==> config.mk <==
export PLATFORM = asap7
export DESIGN_NAME = conv_8a32
export DESIGN_NICKNAME = d
export VERILOG_FILES = /design/src/rtl/conv_8a32.sv
export SDC_FILE = /design/constraint.sdc
export NUM_CORES = 1
export LEC_CHECK = 0
export BUFFER_PORTS_ARGS = -buffer_cell BUFx4_ASAP7_75t_R
export CAP_MARGIN = 20
export CORE_MARGIN = 3
export CORE_UTILIZATION = 49
export CORNER = BC
export CTS_CLUSTER_DIAMETER = 40
export DETAILED_ROUTE_END_ITERATION = 8
export PLACE_DENSITY = 0.71
export SLEW_MARGIN = 10
export SYNTH_ARGS = -nofsm -noshare
export SYNTH_HDL_FRONTEND = slang
export SYNTH_SLANG_ARGS = --single-unit
==> constraint.sdc <==
# times in ps, capacitances in fF
create_clock -name CLK -period 463 [get_ports CLK]
set_clock_uncertainty 20 [all_clocks]
set_input_delay 92.6 -clock CLK [delete_from_list [all_inputs] [get_ports CLK]]
set_output_delay 92.6 -clock CLK [all_outputs]
set_load 1 [all_outputs]
==> src/rtl/conv_8a32.sv <==
// conv_8a32: receive-side byte-to-word assembler.
// Collects 8-bit symbols (plus K flags) into 32/16/8-bit words selected by
// PCLK, with word boundaries aligned to the COM K-code, MSB byte first.
// Optional build macro CONV_SKP_REMOVE_EN: drop SKP K-codes while locked.
module conv_8a32 #(
    parameter logic [7:0] COM_SYMBOL = 8'hBC,
    parameter logic [7:0] SKP_SYMBOL = 8'h1C
) (
    input  logic        CLK,
    input  logic        RESET_CONV,
    input  logic        ENB,
    input  logic [1:0]  PCLK,
    input  logic [7:0]  in,
    input  logic        in_valid,
    input  logic        K,
    output logic [31:0] out,
    output logic [3:0]  K_out,
    output logic        out_valid,
    output logic        locked,
    output logic        align_err
);

`ifdef CONV_SKP_REMOVE_EN
    localparam bit SKP_REMOVE = 1'b1;
`else
    localparam bit SKP_REMOVE = 1'b0;
`endif

    typedef enum logic {ST_ALIGN = 1'b0, ST_LOCKED = 1'b1} state_t;

    state_t      r_state, w_state_nxt;
    // r_len encodes the latched word length: 0 = 4 bytes, 1 = 2 bytes, 2 = 1 byte
    logic [1:0]  r_cnt, w_cnt_nxt;
    logic [1:0]  r_len, w_len_nxt;
    logic [31:0] r_buf, w_buf_nxt;
    logic [3:0]  r_kbuf, w_kbuf_nxt;
    logic [31:0] r_out, w_out_nxt;
    logic [3:0]  r_kout, w_kout_nxt;
    logic        r_ov, w_ov_nxt;
    logic        r_err, w_err_nxt;

    logic        w_acc, w_com, w_skp, w_drop;
    logic        w_store, w_first, w_last;
    logic [1:0]  w_len_sel, w_len_eff, w_idx, w_lane;
    logic [31:0] w_word;
    logic [3:0]  w_kword;

    assign w_acc     = ENB & in_valid;
    assign w_com     = K && (in == COM_SYMBOL);
    assign w_skp     = K && (in == SKP_SYMBOL);
    assign w_drop    = w_skp & SKP_REMOVE;
    assign w_len_sel = (PCLK == 2'b11) ? 2'b10 : PCLK;

    // Next-state / datapath: decide whether to store the byte, where it lands, and word completion
    always_comb begin
        w_state_nxt = r_state;
        w_cnt_nxt   = r_cnt;
        w_len_nxt   = r_len;
        w_buf_nxt   = r_buf;
        w_kbuf_nxt  = r_kbuf;
        w_out_nxt   = r_out;
        w_kout_nxt  = r_kout;
        w_ov_nxt    = 1'b0;
        w_err_nxt   = 1'b0;
        w_store     = 1'b0;
        w_first     = 1'b0;
        w_lane      = 2'd0;
        w_last      = 1'b1;

        if (w_acc) begin
            if (r_state == ST_ALIGN) begin
                if (w_com) begin
                    w_state_nxt = ST_LOCKED;
                    w_store     = 1'b1;
                    w_first     = 1'b1;
                end
            end else if (!w_drop) begin
                w_store = 1'b1;
                if (r_cnt == 2'd0) begin
                    w_first = 1'b1;
                end else if (w_com) begin
                    // COM in mid-word: drop the partial word and restart on this COM
                    w_first   = 1'b1;
                    w_err_nxt = 1'b1;
                end
            end
        end

        // Length is sampled from PCLK only on byte 0; later bytes use the latched value
        w_len_eff = w_first ? w_len_sel : r_len;
        w_idx     = w_first ? 2'd0 : r_cnt;

        case (w_len_eff)
            2'd0: begin
                w_lane = 2'd3 - w_idx;
                w_last = (w_idx == 2'd3);
            end
            2'd1: begin
                w_lane = 2'd1 - w_idx;
                w_last = (w_idx == 2'd1);
            end
            default: begin
                w_lane = 2'd0;
                w_last = 1'b1;
            end
        endcase

        // A new word starts from zero so unused upper lanes read as 0
        w_word  = w_first ? 32'd0 : r_buf;
        w_kword = w_first ? 4'd0  : r_kbuf;
        for (int i = 0; i < 4; i++) begin
            if (w_lane == i[1:0]) begin
                w_word[i*8 +: 8] = in;
                w_kword[i]       = K;
            end
        end

        if (w_store) begin
            w_len_nxt  = w_len_eff;
            w_buf_nxt  = w_word;
            w_kbuf_nxt = w_kword;
            if (w_last) begin
                w_out_nxt  = w_word;
                w_kout_nxt = w_kword;
                w_ov_nxt   = 1'b1;
                w_cnt_nxt  = 2'd0;
            end else begin
                w_cnt_nxt  = w_idx + 2'd1;
            end
        end
    end

    // State and output registers; reset discards any partial word
    always_ff @(posedge CLK or negedge RESET_CONV) begin
        if (!RESET_CONV) begin
            r_state <= ST_ALIGN;
            r_cnt   <= 2'd0;
            r_len   <= 2'd0;
            r_buf   <= 32'd0;
            r_kbuf  <= 4'd0;
            r_out   <= 32'd0;
            r_kout  <= 4'd0;
            r_ov    <= 1'b0;
            r_err   <= 1'b0;
        end else begin
            r_state <= w_state_nxt;
            r_cnt   <= w_cnt_nxt;
            r_len   <= w_len_nxt;
            r_buf   <= w_buf_nxt;
            r_kbuf  <= w_kbuf_nxt;
            r_out   <= w_out_nxt;
            r_kout  <= w_kout_nxt;
            r_ov    <= w_ov_nxt;
            r_err   <= w_err_nxt;
        end
    end

    assign out       = r_out;
    assign K_out     = r_kout;
    assign out_valid = r_ov;
    assign align_err = r_err;
    assign locked    = (r_state == ST_LOCKED);

endmodule

# Word level (Yosys, flattened, before mapping)
# Index checks and enable logic that the tools add are counted.
dict set report word_totals {
  out_inout_bits 39
  inputBits 15
  word_cells 53
  regBits 79
}
dict set report classes {
  reduce_logical 5
  eq_ne 8
  bitwise 1
  n_addsub 3
  mux 27
}
# operator n
set ops {}
lappend ops {{32-bit two-way mux} 1}
lappend ops {{8-bit two-way mux} 4}
lappend ops {{1-bit two-way mux} 15}
lappend ops {{2-bit == test (second input constant)} 4}
lappend ops {{8-bit == test (second input constant)} 1}
lappend ops {{2-bit two-way mux} 4}
lappend ops {{2-bit by 1-bit == test with 1-bit output (second input constant)} 3}
lappend ops {{2-bit logical NOT} 3}
lappend ops {{4-bit two-way mux} 1}
lappend ops {{2-bit case mux with 2 select lines} 1}
lappend ops {{2-bit by 1-bit adder with 2-bit output (second input constant)} 1}
lappend ops {{1-bit case mux with 2 select lines} 1}
lappend ops {{2-bit AND reduction} 1}
lappend ops {{1-bit by 2-bit subtractor with 2-bit output (first input constant)} 1}
lappend ops {{2-bit subtractor (first input constant)} 1}
lappend ops {{1-bit bitwise AND} 1}
lappend ops {{1-bit logical AND} 1}

# Longest topological paths before layout
# Gate-level depths: netlist of the first run.
dict set report logic_depth {
  ltp_word 11
  mapped_depth 11
  depth_no_buf 8
}

# Worst setup path before layout of the first run
# No wires, ideal clock.
dict set report synth_path {
  path_type {input to register}
  from {input port in[3]}
  to {register r_buf[10]}
  n_path_buf 3
  setup_time_ps 14.8
  arrival_ps 290.1
  cell_stages 10
  required_ps 428.2
  slack_ps 138.0
  path_cell_list {BUFx6f AND3x4 AND5x2 AO21x1 BUFx6f AOI221x1 AO21x1 BUFx6f NAND2x2 AO32x2}
}
dict set report synth_between {
  elab_chain_len 11
  word_cells_on_any_way 18
  cone_classes {add/sub (2); eq/ne (3); mux (11); reduce/logical (2)}
}
# element line_no
set synth_lines {}
lappend synth_lines {{start: declaration} 13} ;# input logic [7:0] in,
lappend synth_lines {{8-bit == test *} 49} ;# assign w_com = K && (in == COM_SYMBOL);
lappend synth_lines {{1-bit logical AND *} 49}
lappend synth_lines {{1-bit two-way mux *} {72, 81}}
lappend synth_lines {{1-bit two-way mux} 79} ;# if (r_cnt == 2'd0) begin
lappend synth_lines {{1-bit two-way mux} 71} ;# if (r_state == ST_ALIGN) begin
lappend synth_lines {{1-bit two-way mux} 70} ;# if (w_acc) begin
lappend synth_lines {{2-bit two-way mux (on tied branches)} {91, 90}}
lappend synth_lines {{1-bit by 2-bit subtractor with 2-bit output (tied with other cells)} 99} ;# w_lane = 2'd1 - w_idx;
lappend synth_lines {{2-bit case mux with 2 select lines} 93} ;# case (w_len_eff)
lappend synth_lines {{2-bit by 1-bit == test with 1-bit output} 112} ;# if (w_lane == i[1:0]) begin
lappend synth_lines {{8-bit two-way mux} 112}
lappend synth_lines {{end signal: assignment} 149} ;# r_buf <= w_buf_nxt;
lappend synth_lines {{end: declaration} 35} ;# logic [31:0] r_buf, w_buf_nxt;
# Every way passes the cells marked *; elsewhere a longest branch is shown, timed or not.
# A chain may end at the register's enable or synchronous reset.

# Worst setup path after layout of the first run
dict set report layout_path {
  from {input port in[3]}
  to {register r_buf[12]}
}
# The elaborated chain is that of the path after synthesis.

==> impl_metrics.toml, run 1 <==
[detailed_routing]
post_drt_via_cell_ratio = 6.54
ant_nets = 0
first_pass_iters = 2
m3RoutedLength_um = 524
drt_wl_total_mm = 1.10
route.detailed.drc = 0
dr_wl_m4_um = 124
top_layer = "M5"
wl_m2_um = 408
avgRoutedWirePerCell_um = 2.05
first_iter_violations = 91
vias = 3520

[power_and_ir_drop]
leakage_uw = 0.0307
fin_total_pwr_uw = 490
ir_drop_uv = 2730
power_density_nw_per_um2 = 7960

[cells_and_area]
drive_gt1_share_pct = 32.4
n_antenna_cell = 0
multi_input_area_um2 = 19.4
post-route-util_pct = 62.3
fin_nets = 476
stdcell_count = 538
ff_latch_area_um2 = 26.5
fillers = 568
area_growth_pct = 21.0

[grt]
grt_util_all_layers_pct = 5.15
grt_pass1_vias = 3205
grt_pass1_wl_mm = 1.72
grt_max_degree = 71
grt_remaining_overflow = 0

[timing]
timing.fmax_mhz = 3070
slew_violations = 0
setup_viol = 0
timing.final.crit_share_pct = 70.3
min_period_ps = 326
rsz0062_at_grt = "no"
max_slew_margin_pct = 55.7
hold_viol = 0
worst_slew_pin_slew_ps = 142
worst_slack_ps = 137
setup_tns_ps = 0

[synth]
synth_cell_type_count = 28
netlist.top_cell.by_area = "DFFASRHQNx1"
ys_seq_elements = 70
synth_cells = 343
synth-async-reset-ratio_pct = 100
synthTopCellsByArea = "DFFASRHQNx1 52%, INVx1 6.3%, OA21x2 5.6%, AO21x1 5.3%, OAI21x1 4.8%"
yosys_warnings = 1
synth_top_area_share_pct = 52.2
syn_area_per_cell_um2 = 0.148
syn_area_um2 = 50.8
seq_area_frac_synth_pct = 52.2
yosysMostFrequentCell = "INVx1"
ys.flop_type = "DFFASRHQNx1"
synth_commonest_cells = "73 x INVx1, 70 x DFFASRHQNx1, 31 x AO21x1"

[clock_network]
cts.sinks = 70
htree_levels = 3
clkTransAtPathRegs_ps = 27
cts_buffer_depth = 2
cts_hold_buf = 0
clk_latency_ps = 48
post-cts-setup-buffer-count = 0
cts_made_buffers = 9
cts_root_buffer = "BUFx2"
cts_tree = "done"
cts_resized = 0

[placement]
place_inst = 522
portBuffers = 53
gp_congestion = 0.543
place_ws_ps = 93.1
hpwlAfterDp_um = 807

[floorplanning]
die_w_um = 16.2
coreArea_um2 = 98.7
fp.dieH_um = 16.2
row_count = 36
pin_count = 54
die_area_um2 = 262
start_util_pct = 51.5

[critical_path]
required_ps = 476
crit_path_end_kind = "flop"
regToRegStartpoint = "r_cnt[1]$_DFFE_PN0P_"
worstReg2RegEnd = "r_buf[12]$_DFFE_PN0P_"
reg2reg_slack_ps = 150
arrival_ps = 338
critPathKind = "input pin to flop"
critPathLaunchType = "input pin"
path_max_fanout = 10
r2r_cells = 7

[hold_path]
holdPathEnd = "align_err$_DFF_PN0_"
min_from = "locked$_DFFE_PN0P_"
min_path_type = "flop to flop"
hold_depth = 1

[outcome]
outcome = "finished, final reports clean"

[flow_run]
maxCapViolCount = 0
sequential cells by signal, indices dropped and copies added (netlist names):
name and cells:
r_buf 24, locked 1, align_err 1, K_out 4
out_valid 1, r_kbuf 3, r_cnt 2, out 32
r_len 2
worst max-delay path by stage:
stage          startpoint                     to  slack, ps  cells past startpoint
4_1_cts             in[1]  r_buf[28]$_DFFE_PN0P_        142                      8
6_report            in[3]  r_buf[12]$_DFFE_PN0P_        137                      8
3_5_place_dp        in[2]  r_buf[12]$_DFFE_PN0P_         93                      8
2_1_floorplan       in[3]  r_buf[10]$_DFFE_PN0P_        138                     10
5_1_grt             in[2]  r_buf[10]$_DFFE_PN0P_        134                      8
3_3_place_gp        in[1]  r_buf[31]$_DFFE_PN0P_         94                      8
logic make-up (layout without fill, tap and decap cells):
logic type	after synthesis	after routing	share of synthesized area [%]
and+or+nand+nor	55	55	10.8
AOI/OAI and AO/OA	125	125	27.3
buffers and inverters	92	146	9.64
DFF	70	70	52.2
other	1	70	0.0860
per-layer routing:
metal | vias to the layer above | track usage [%]
M7 | - | 0
M6 | 0 | 0
M5 | 0 | 1.79
M4 | 40 | 1.97
M3 | 226 | 9.95
M2 | 1942 | 11.4
M1 | 1312 | -
worst max-delay path, cell delays in order:
cell	delay, ps
BUFx4	19
AND3x4	24
AND5x2	35
AO21x1	26
AOI221x1	28
AO21x1	52
NAND2x2	29
AO32x2	28
report_power, final:
group          internal, µW  total [µW]  switching [µW]
logic                  75.3         139            63.4
clock network          52.3         143            90.7
registers               195         208            12.5
area by class of cell:
cell class	instances	share of cell area, %
flip-flops and latches	70	43.1
multi-input cells	180	31.5
clock buffers	11	1.56
well taps	72	3.41
clock inverters	5	0.806
inverters	74	5.29
tie cells	70	4.98
repair buffers	56	9.32
layout by cell type, fill, tap and decap left out, drive strengths merged, types with 15 or more instances in the layout:
| cell | Yosys | final |
|---|---|---|
| TIEHI | 1 | 70 |
| AO21 | 31 | 31 |
| OA21 | 28 | 28 |
| AND2 | 17 | 17 |
| BUF | 18 | 67 |
| NAND2 | 15 | 15 |
| AO32 | 19 | 19 |
| OAI21 | 21 | 21 |
| INV | 74 | 79 |
| DFFASRHQN | 70 | 70 |
stage by stage:
step / instance area (µm²) / hold WS, ps
6_report: 61.5 / 21.6
3_3_place_gp: 60.0 / 22.6
3_5_place_dp: 60.0 / 21.9
4_1_cts: 61.5 / 22.0
2_1_floorplan: 53.9 / 19.1
5_1_grt: 61.5 / 24.0
(Power assumes the default switching activity.)
==> inputs of run 2 (changes only) <==
ABC_AREA = 1   (was unset)
PLACE_DENSITY = 0.7   (was 0.71)
clock period = 315 ps   (was 463 ps; I/O delays follow)
==> impl_metrics.toml, run 2 <==
[outcome]
outcome = "finished, final reports clean"

[synth]
yosysMostFrequentCell = "NAND2x1"
syn_area_per_cell_um2 = 0.136
ys_seq_elements = 70
netlist.top_cell.by_area = "DFFASRHQNx1"
synth_cell_type_count = 27
seq_area_frac_synth_pct = 42.5
synth_commonest_cells = "108 x NAND2x1, 70 x DFFASRHQNx1, 69 x INVx1"
syn_area_um2 = 62.5
yosys_warnings = 1
synth-async-reset-ratio_pct = 100
synthTopCellsByArea = "DFFASRHQNx1 42%, NAND2x1 15%, AOI21x1 10%, OAI21x1 4.9%, INVx1 4.8%"
synth_top_area_share_pct = 42.5
ys.flop_type = "DFFASRHQNx1"
synth_cells = 459

[grt]
grt_remaining_overflow = 0
grt_util_all_layers_pct = 5.54
grt_pass1_vias = 4099
grt_max_degree = 71
grt_pass1_wl_mm = 2.14

[detailed_routing]
vias = 4263
first_iter_violations = 59
dr_wl_m4_um = 123
route.detailed.drc = 0
avgRoutedWirePerCell_um = 1.86
m3RoutedLength_um = 643
drt_wl_total_mm = 1.31
post_drt_via_cell_ratio = 6.08
wl_m2_um = 498
ant_nets = 0
first_pass_iters = 2

[floorplanning]
die_w_um = 17.3
coreArea_um2 = 121
row_count = 40
fp.dieH_um = 17.3
pin_count = 54
start_util_pct = 51.5
die_area_um2 = 299

[clock_network]
cts_root_buffer = "BUFx4"
clkTransAtPathRegs_ps = 16
cts_hold_buf = 0
cts_made_buffers = 9
cts_tree = "done"
cts.sinks = 70
cts_buffer_depth = 2
post-cts-setup-buffer-count = 0
cts_resized = 0
clk_latency_ps = 46
htree_levels = 3

[cells_and_area]
final_common_cell = "NAND2x1"
layout_common_cells = "108 x NAND2x1, 70 x DFFASRHQNx1, 70 x TIEHIx1, 69 x INVx1, 62 x BUFx4"
largest_reg_flops = 32
fin_area_um2 = 77.4
drive_gt1_share_pct = 24.6
area_growth_pct = 23.9
fin_nets = 631
n_antenna_cell = 0

[critical_path]
crit_path_end_kind = "flop"
slowest_stage = "DFFASRHQNx1"
crit_top_cell = "NOR2x2"
crit_chain = "INVx1 -> OR4x1 -> BUFx6f -> AOI21x1 -> NOR2x2 -> NOR2x2 -> OAI21x1 -> NAND2x2 -> NOR2x2 -> BUFx6f -> BUFx3 -> AOI21x1"
path_max_fanout = 18
arrival_ps = 314
path_buf_inv = 4
critPathLaunchType = "flop"
slowest_delay_ps = 49
required_ps = 328
path_delay_family = "simple AND/OR/NAND/NOR gates"
critPathKind = "flop to flop"

[placement]
hpwlAfterDp_mm = 1.02
placed_area_um2 = 75.8
gp_congestion = 0.551
portBuffers = 53

[timing]
worst_slew_pin_slew_ps = 160
timing.final.crit_share_pct = 95.5
setup_viol = 0
setup_tns_ps = 0
max_slew_margin_pct = 50.1
min_period_ps = 301
slew_violations = 0
timing.fmax_mhz = 3330
hold_viol = 0
rsz0062_at_grt = "no"

[flow_run]
maxCapViolCount = 0

[power_and_ir_drop]
ir_drop_uv = 11200
power_density_nw_per_um2 = 26200
leakage_uw = 0.0422

[hold_path]
min_path_type = "input pin to asynchronous set/reset pin"
run 2: kinds of logic after synthesis:
kind of cell	synth area share (%)
simple gates	32.5
buf+inv	8.89
compound gates	16.1
flops	42.5
other cells	0.0700
run 2: layout make-up:
cell class	instances	area [µm²]
inverters	72	3.21
repair buffers	99	10.2
flip-flops and latches	70	26.5
tie cells	70	3.06
fillers	677	43.9
clock buffers	16	1.69
multi-input cells	294	30.4
well taps	80	2.33
run 2: layer usage:
layer | track usage, % | share of wire (%) | vias to the layer above
M7 | 0 | 0 | -
M6 | 0 | 0 | 0
M5 | 1.71 | 3.1 | 0
M4 | 1.98 | 9.4 | 43
M3 | 10.9 | 49 | 232
M2 | 12.3 | 38 | 2332
M1 | - | - | 1656
run 2: final timing paths:
kind	start	to	slack, ps	cells past startpoint
max in group asynchronous	RESET_CONV	r_buf[26]$_DFFE_PN0P_	217	1
max reg2reg	r_cnt[0]$_DFFE_PN0P_	out[22]$_DFFE_PN0P_	14	12
min	RESET_CONV	out_valid$_DFF_PN0_	10	1
min reg2reg	out[6]$_DFFE_PN0P_	out[6]$_DFFE_PN0P_	19	1
max	r_cnt[0]$_DFFE_PN0P_	out[22]$_DFFE_PN0P_	14	12
min in group CLK	out[6]$_DFFE_PN0P_	out[6]$_DFFE_PN0P_	19	1
run 2: report_power, final:
part	total [µW]	switching, µW	internal [µW]
clock network	235	112	124
registers	616	64.0	552
logic	1180	670	512
total	2030	846	1190
run 2: through the flow:
step | instances | util [%] | worst slack [ps] | hold WS (ps) | total power, µW
floorplan | 528 | - | 5.75 | 16.9 | 1510
detailed placement | 685 | 62.5 | -7.79 | 18.6 | 1820
finish | 701 | 63.8 | 14.3 | 10.5 | 2030
global placement | 685 | 62.5 | -4.75 | 18.0 | 1800
global route | 701 | 63.8 | 5.91 | 17.7 | 2120
CTS | 701 | 63.8 | 20.5 | 18.8 | 2050
==> inputs of run 3 (changes only) <==
CORE_MARGIN = unset   (was 3)
==> impl_metrics.toml, run 3 (synthesis results as in run 2) <==
[outcome]
outcome = "finished, final reports clean"

[cells_and_area]
multi_input_area_um2 = 30.4
ff_latch_area_um2 = 26.5
fillers = 693
area_growth_pct = 23.4
post-route-util_pct = 62.0
layout_common_cells = "108 x NAND2x1, 70 x DFFASRHQNx1, 70 x TIEHIx1, 69 x INVx1, 62 x BUFx4"
fin_nets = 628
drive_gt1_share_pct = 24.1
final_common_cell = "NAND2x1"
largest_reg_flops = 32
n_antenna_cell = 0

[critical_path]
crit_path_end_kind = "flop"
arrival_ps = 309
crit_chain = "INVx1 -> OR4x1 -> BUFx6f -> AOI21x1 -> NOR2x2 -> BUFx3 -> NAND3x1 -> NAND2x2 -> NOR3x1 -> OAI21x1 -> NAND2x1"
path_max_fanout = 9
regToRegStartpoint = "r_cnt[1]$_DFFE_PN0P_"
r2r_cells = 11
path_buf_inv = 3
crit_start = "r_cnt[1]$_DFFE_PN0P_"
cp.depth = 11
critPathLaunchType = "flop"
critPathKind = "flop to flop"
required_ps = 328
path_delay_family = "simple AND/OR/NAND/NOR gates"
slowest_delay_ps = 50
slowest_stage = "DFFASRHQNx1"

[floorplanning]
row_count = 41
pin_count = 54
coreArea_um2 = 124
die_w_um = 13.3
fp.dieH_um = 13.3
die_area_um2 = 177
start_util_pct = 50.3

[clock_network]
post-cts-setup-buffer-count = 0
clk_latency_ps = 47
cts_made_buffers = 9
clkTransAtPathRegs_ps = 17
cts_buffer_depth = 2
htree_levels = 3
cts_hold_buf = 0
cts_tree = "done"
cts.sinks = 70
cts_root_buffer = "BUFx4"
cts_resized = 0

[grt]
grt_max_degree = 71
grt_util_all_layers_pct = 8.96
grt_remaining_overflow = 0
grt_pass1_vias = 4190
grt_pass1_wl_mm = 2.02

[timing]
whs_ps = 14.9
min_period_ps = 295
timing.fmax_mhz = 3390
slew_violations = 0
worst_slew_pin_slew_ps = 144
worst_slack_ps = 19.6
setup_tns_ps = 0
hold_viol = 0
rsz0062_at_grt = "no"
setup_viol = 0
timing.final.crit_share_pct = 93.8
max_slew_margin_pct = 55.1

[hold_path]
min_path_type = "input pin to flop"
hold_depth = 3
min_from = "in[6]"

[detailed_routing]
route.detailed.drc = 0
drt_wl_total_mm = 1.23
post_drt_via_cell_ratio = 6.10
vias = 4261
avgRoutedWirePerCell_um = 1.76
first_iter_violations = 82
ant_nets = 0
first_pass_iters = 2

[power_and_ir_drop]
p_clk_share_pct = 12.0
p_comb_share_pct = 57.7
leakage_uw = 0.0417
power_density_nw_per_um2 = 26400
ir_drop_uv = 11200
p_seq_share_pct = 30.3
power.switching_uw = 845
power.internal_uw = 1190
switching_share_pct = 41.6

[placement]
hpwlAfterDp_um = 908
gp_congestion = 0.536
place_ws_ps = -7.64
portBuffers = 53

[flow_run]
maxCapViolCount = 0
==> run 3: cell types whose count changed in the layout (fill, tap and decap cells not counted), sizes merged <==
cell  delta
BUF      -4
==> run 3: worst min-delay path, delay by kind of cell <==
family                 cells  cell delay (ps)
AO/OA/AOI/OAI              1                6
AND/OR/NAND/NOR            1                9
buffers and inverters      1               17
==> run 3: power by group through the flow <==
stage	sequential [µW]	clock (µW)	combinational, µW
6_report	616	244	1170
5_1_grt	624	257	1230
4_1_cts	617	247	1180
3_5_place_dp	625	0	1180
3_3_place_gp	623	0	1160
2_1_floorplan	616	0	896
==> run 3: final timing paths <==
kind                            slack (ps)              endpoint
worst max-delay path                    20  r_buf[9]$_DFFE_PN0P_
worst max register to register          20  r_buf[9]$_DFFE_PN0P_
worst min register to register          19    out[5]$_DFFE_PN0P_
min in group asynchronous               17    out[9]$_DFFE_PN0P_
worst min-delay path                    15    out[6]$_DFFE_PN0P_
max in group asynchronous              222   out[28]$_DFFE_PN0P_
==> run 3: final cells by class <==
class / count / share of cell area, %
tie cells: 70 / 3.97
multi-input cells: 294 / 39.4
well taps: 82 / 3.10
clock buffers: 15 / 2.23
flip-flops and latches: 70 / 34.4
repair buffers: 96 / 12.7
inverters: 72 / 4.16
==> run 3: per-stage QoR <==
step / cells / total power (µW) / cell area [µm²]
CTS: 699 / 2040 / 77.1
finish: 699 / 2030 / 77.1
global route: 699 / 2110 / 77.1
floorplan: 528 / 1510 / 65.5
global placement: 684 / 1790 / 75.4
detailed placement: 684 / 1800 / 75.4
==> run 3: metal layers <==
layer	up-vias	global-route usage [%]	wire [µm]
M7	-	0	0
M6	0	0	0
M4	45	2.73	93
M1	1649	-	-
M2	2394	20.2	469
M5	0	2.78	38
M3	173	18.3	626
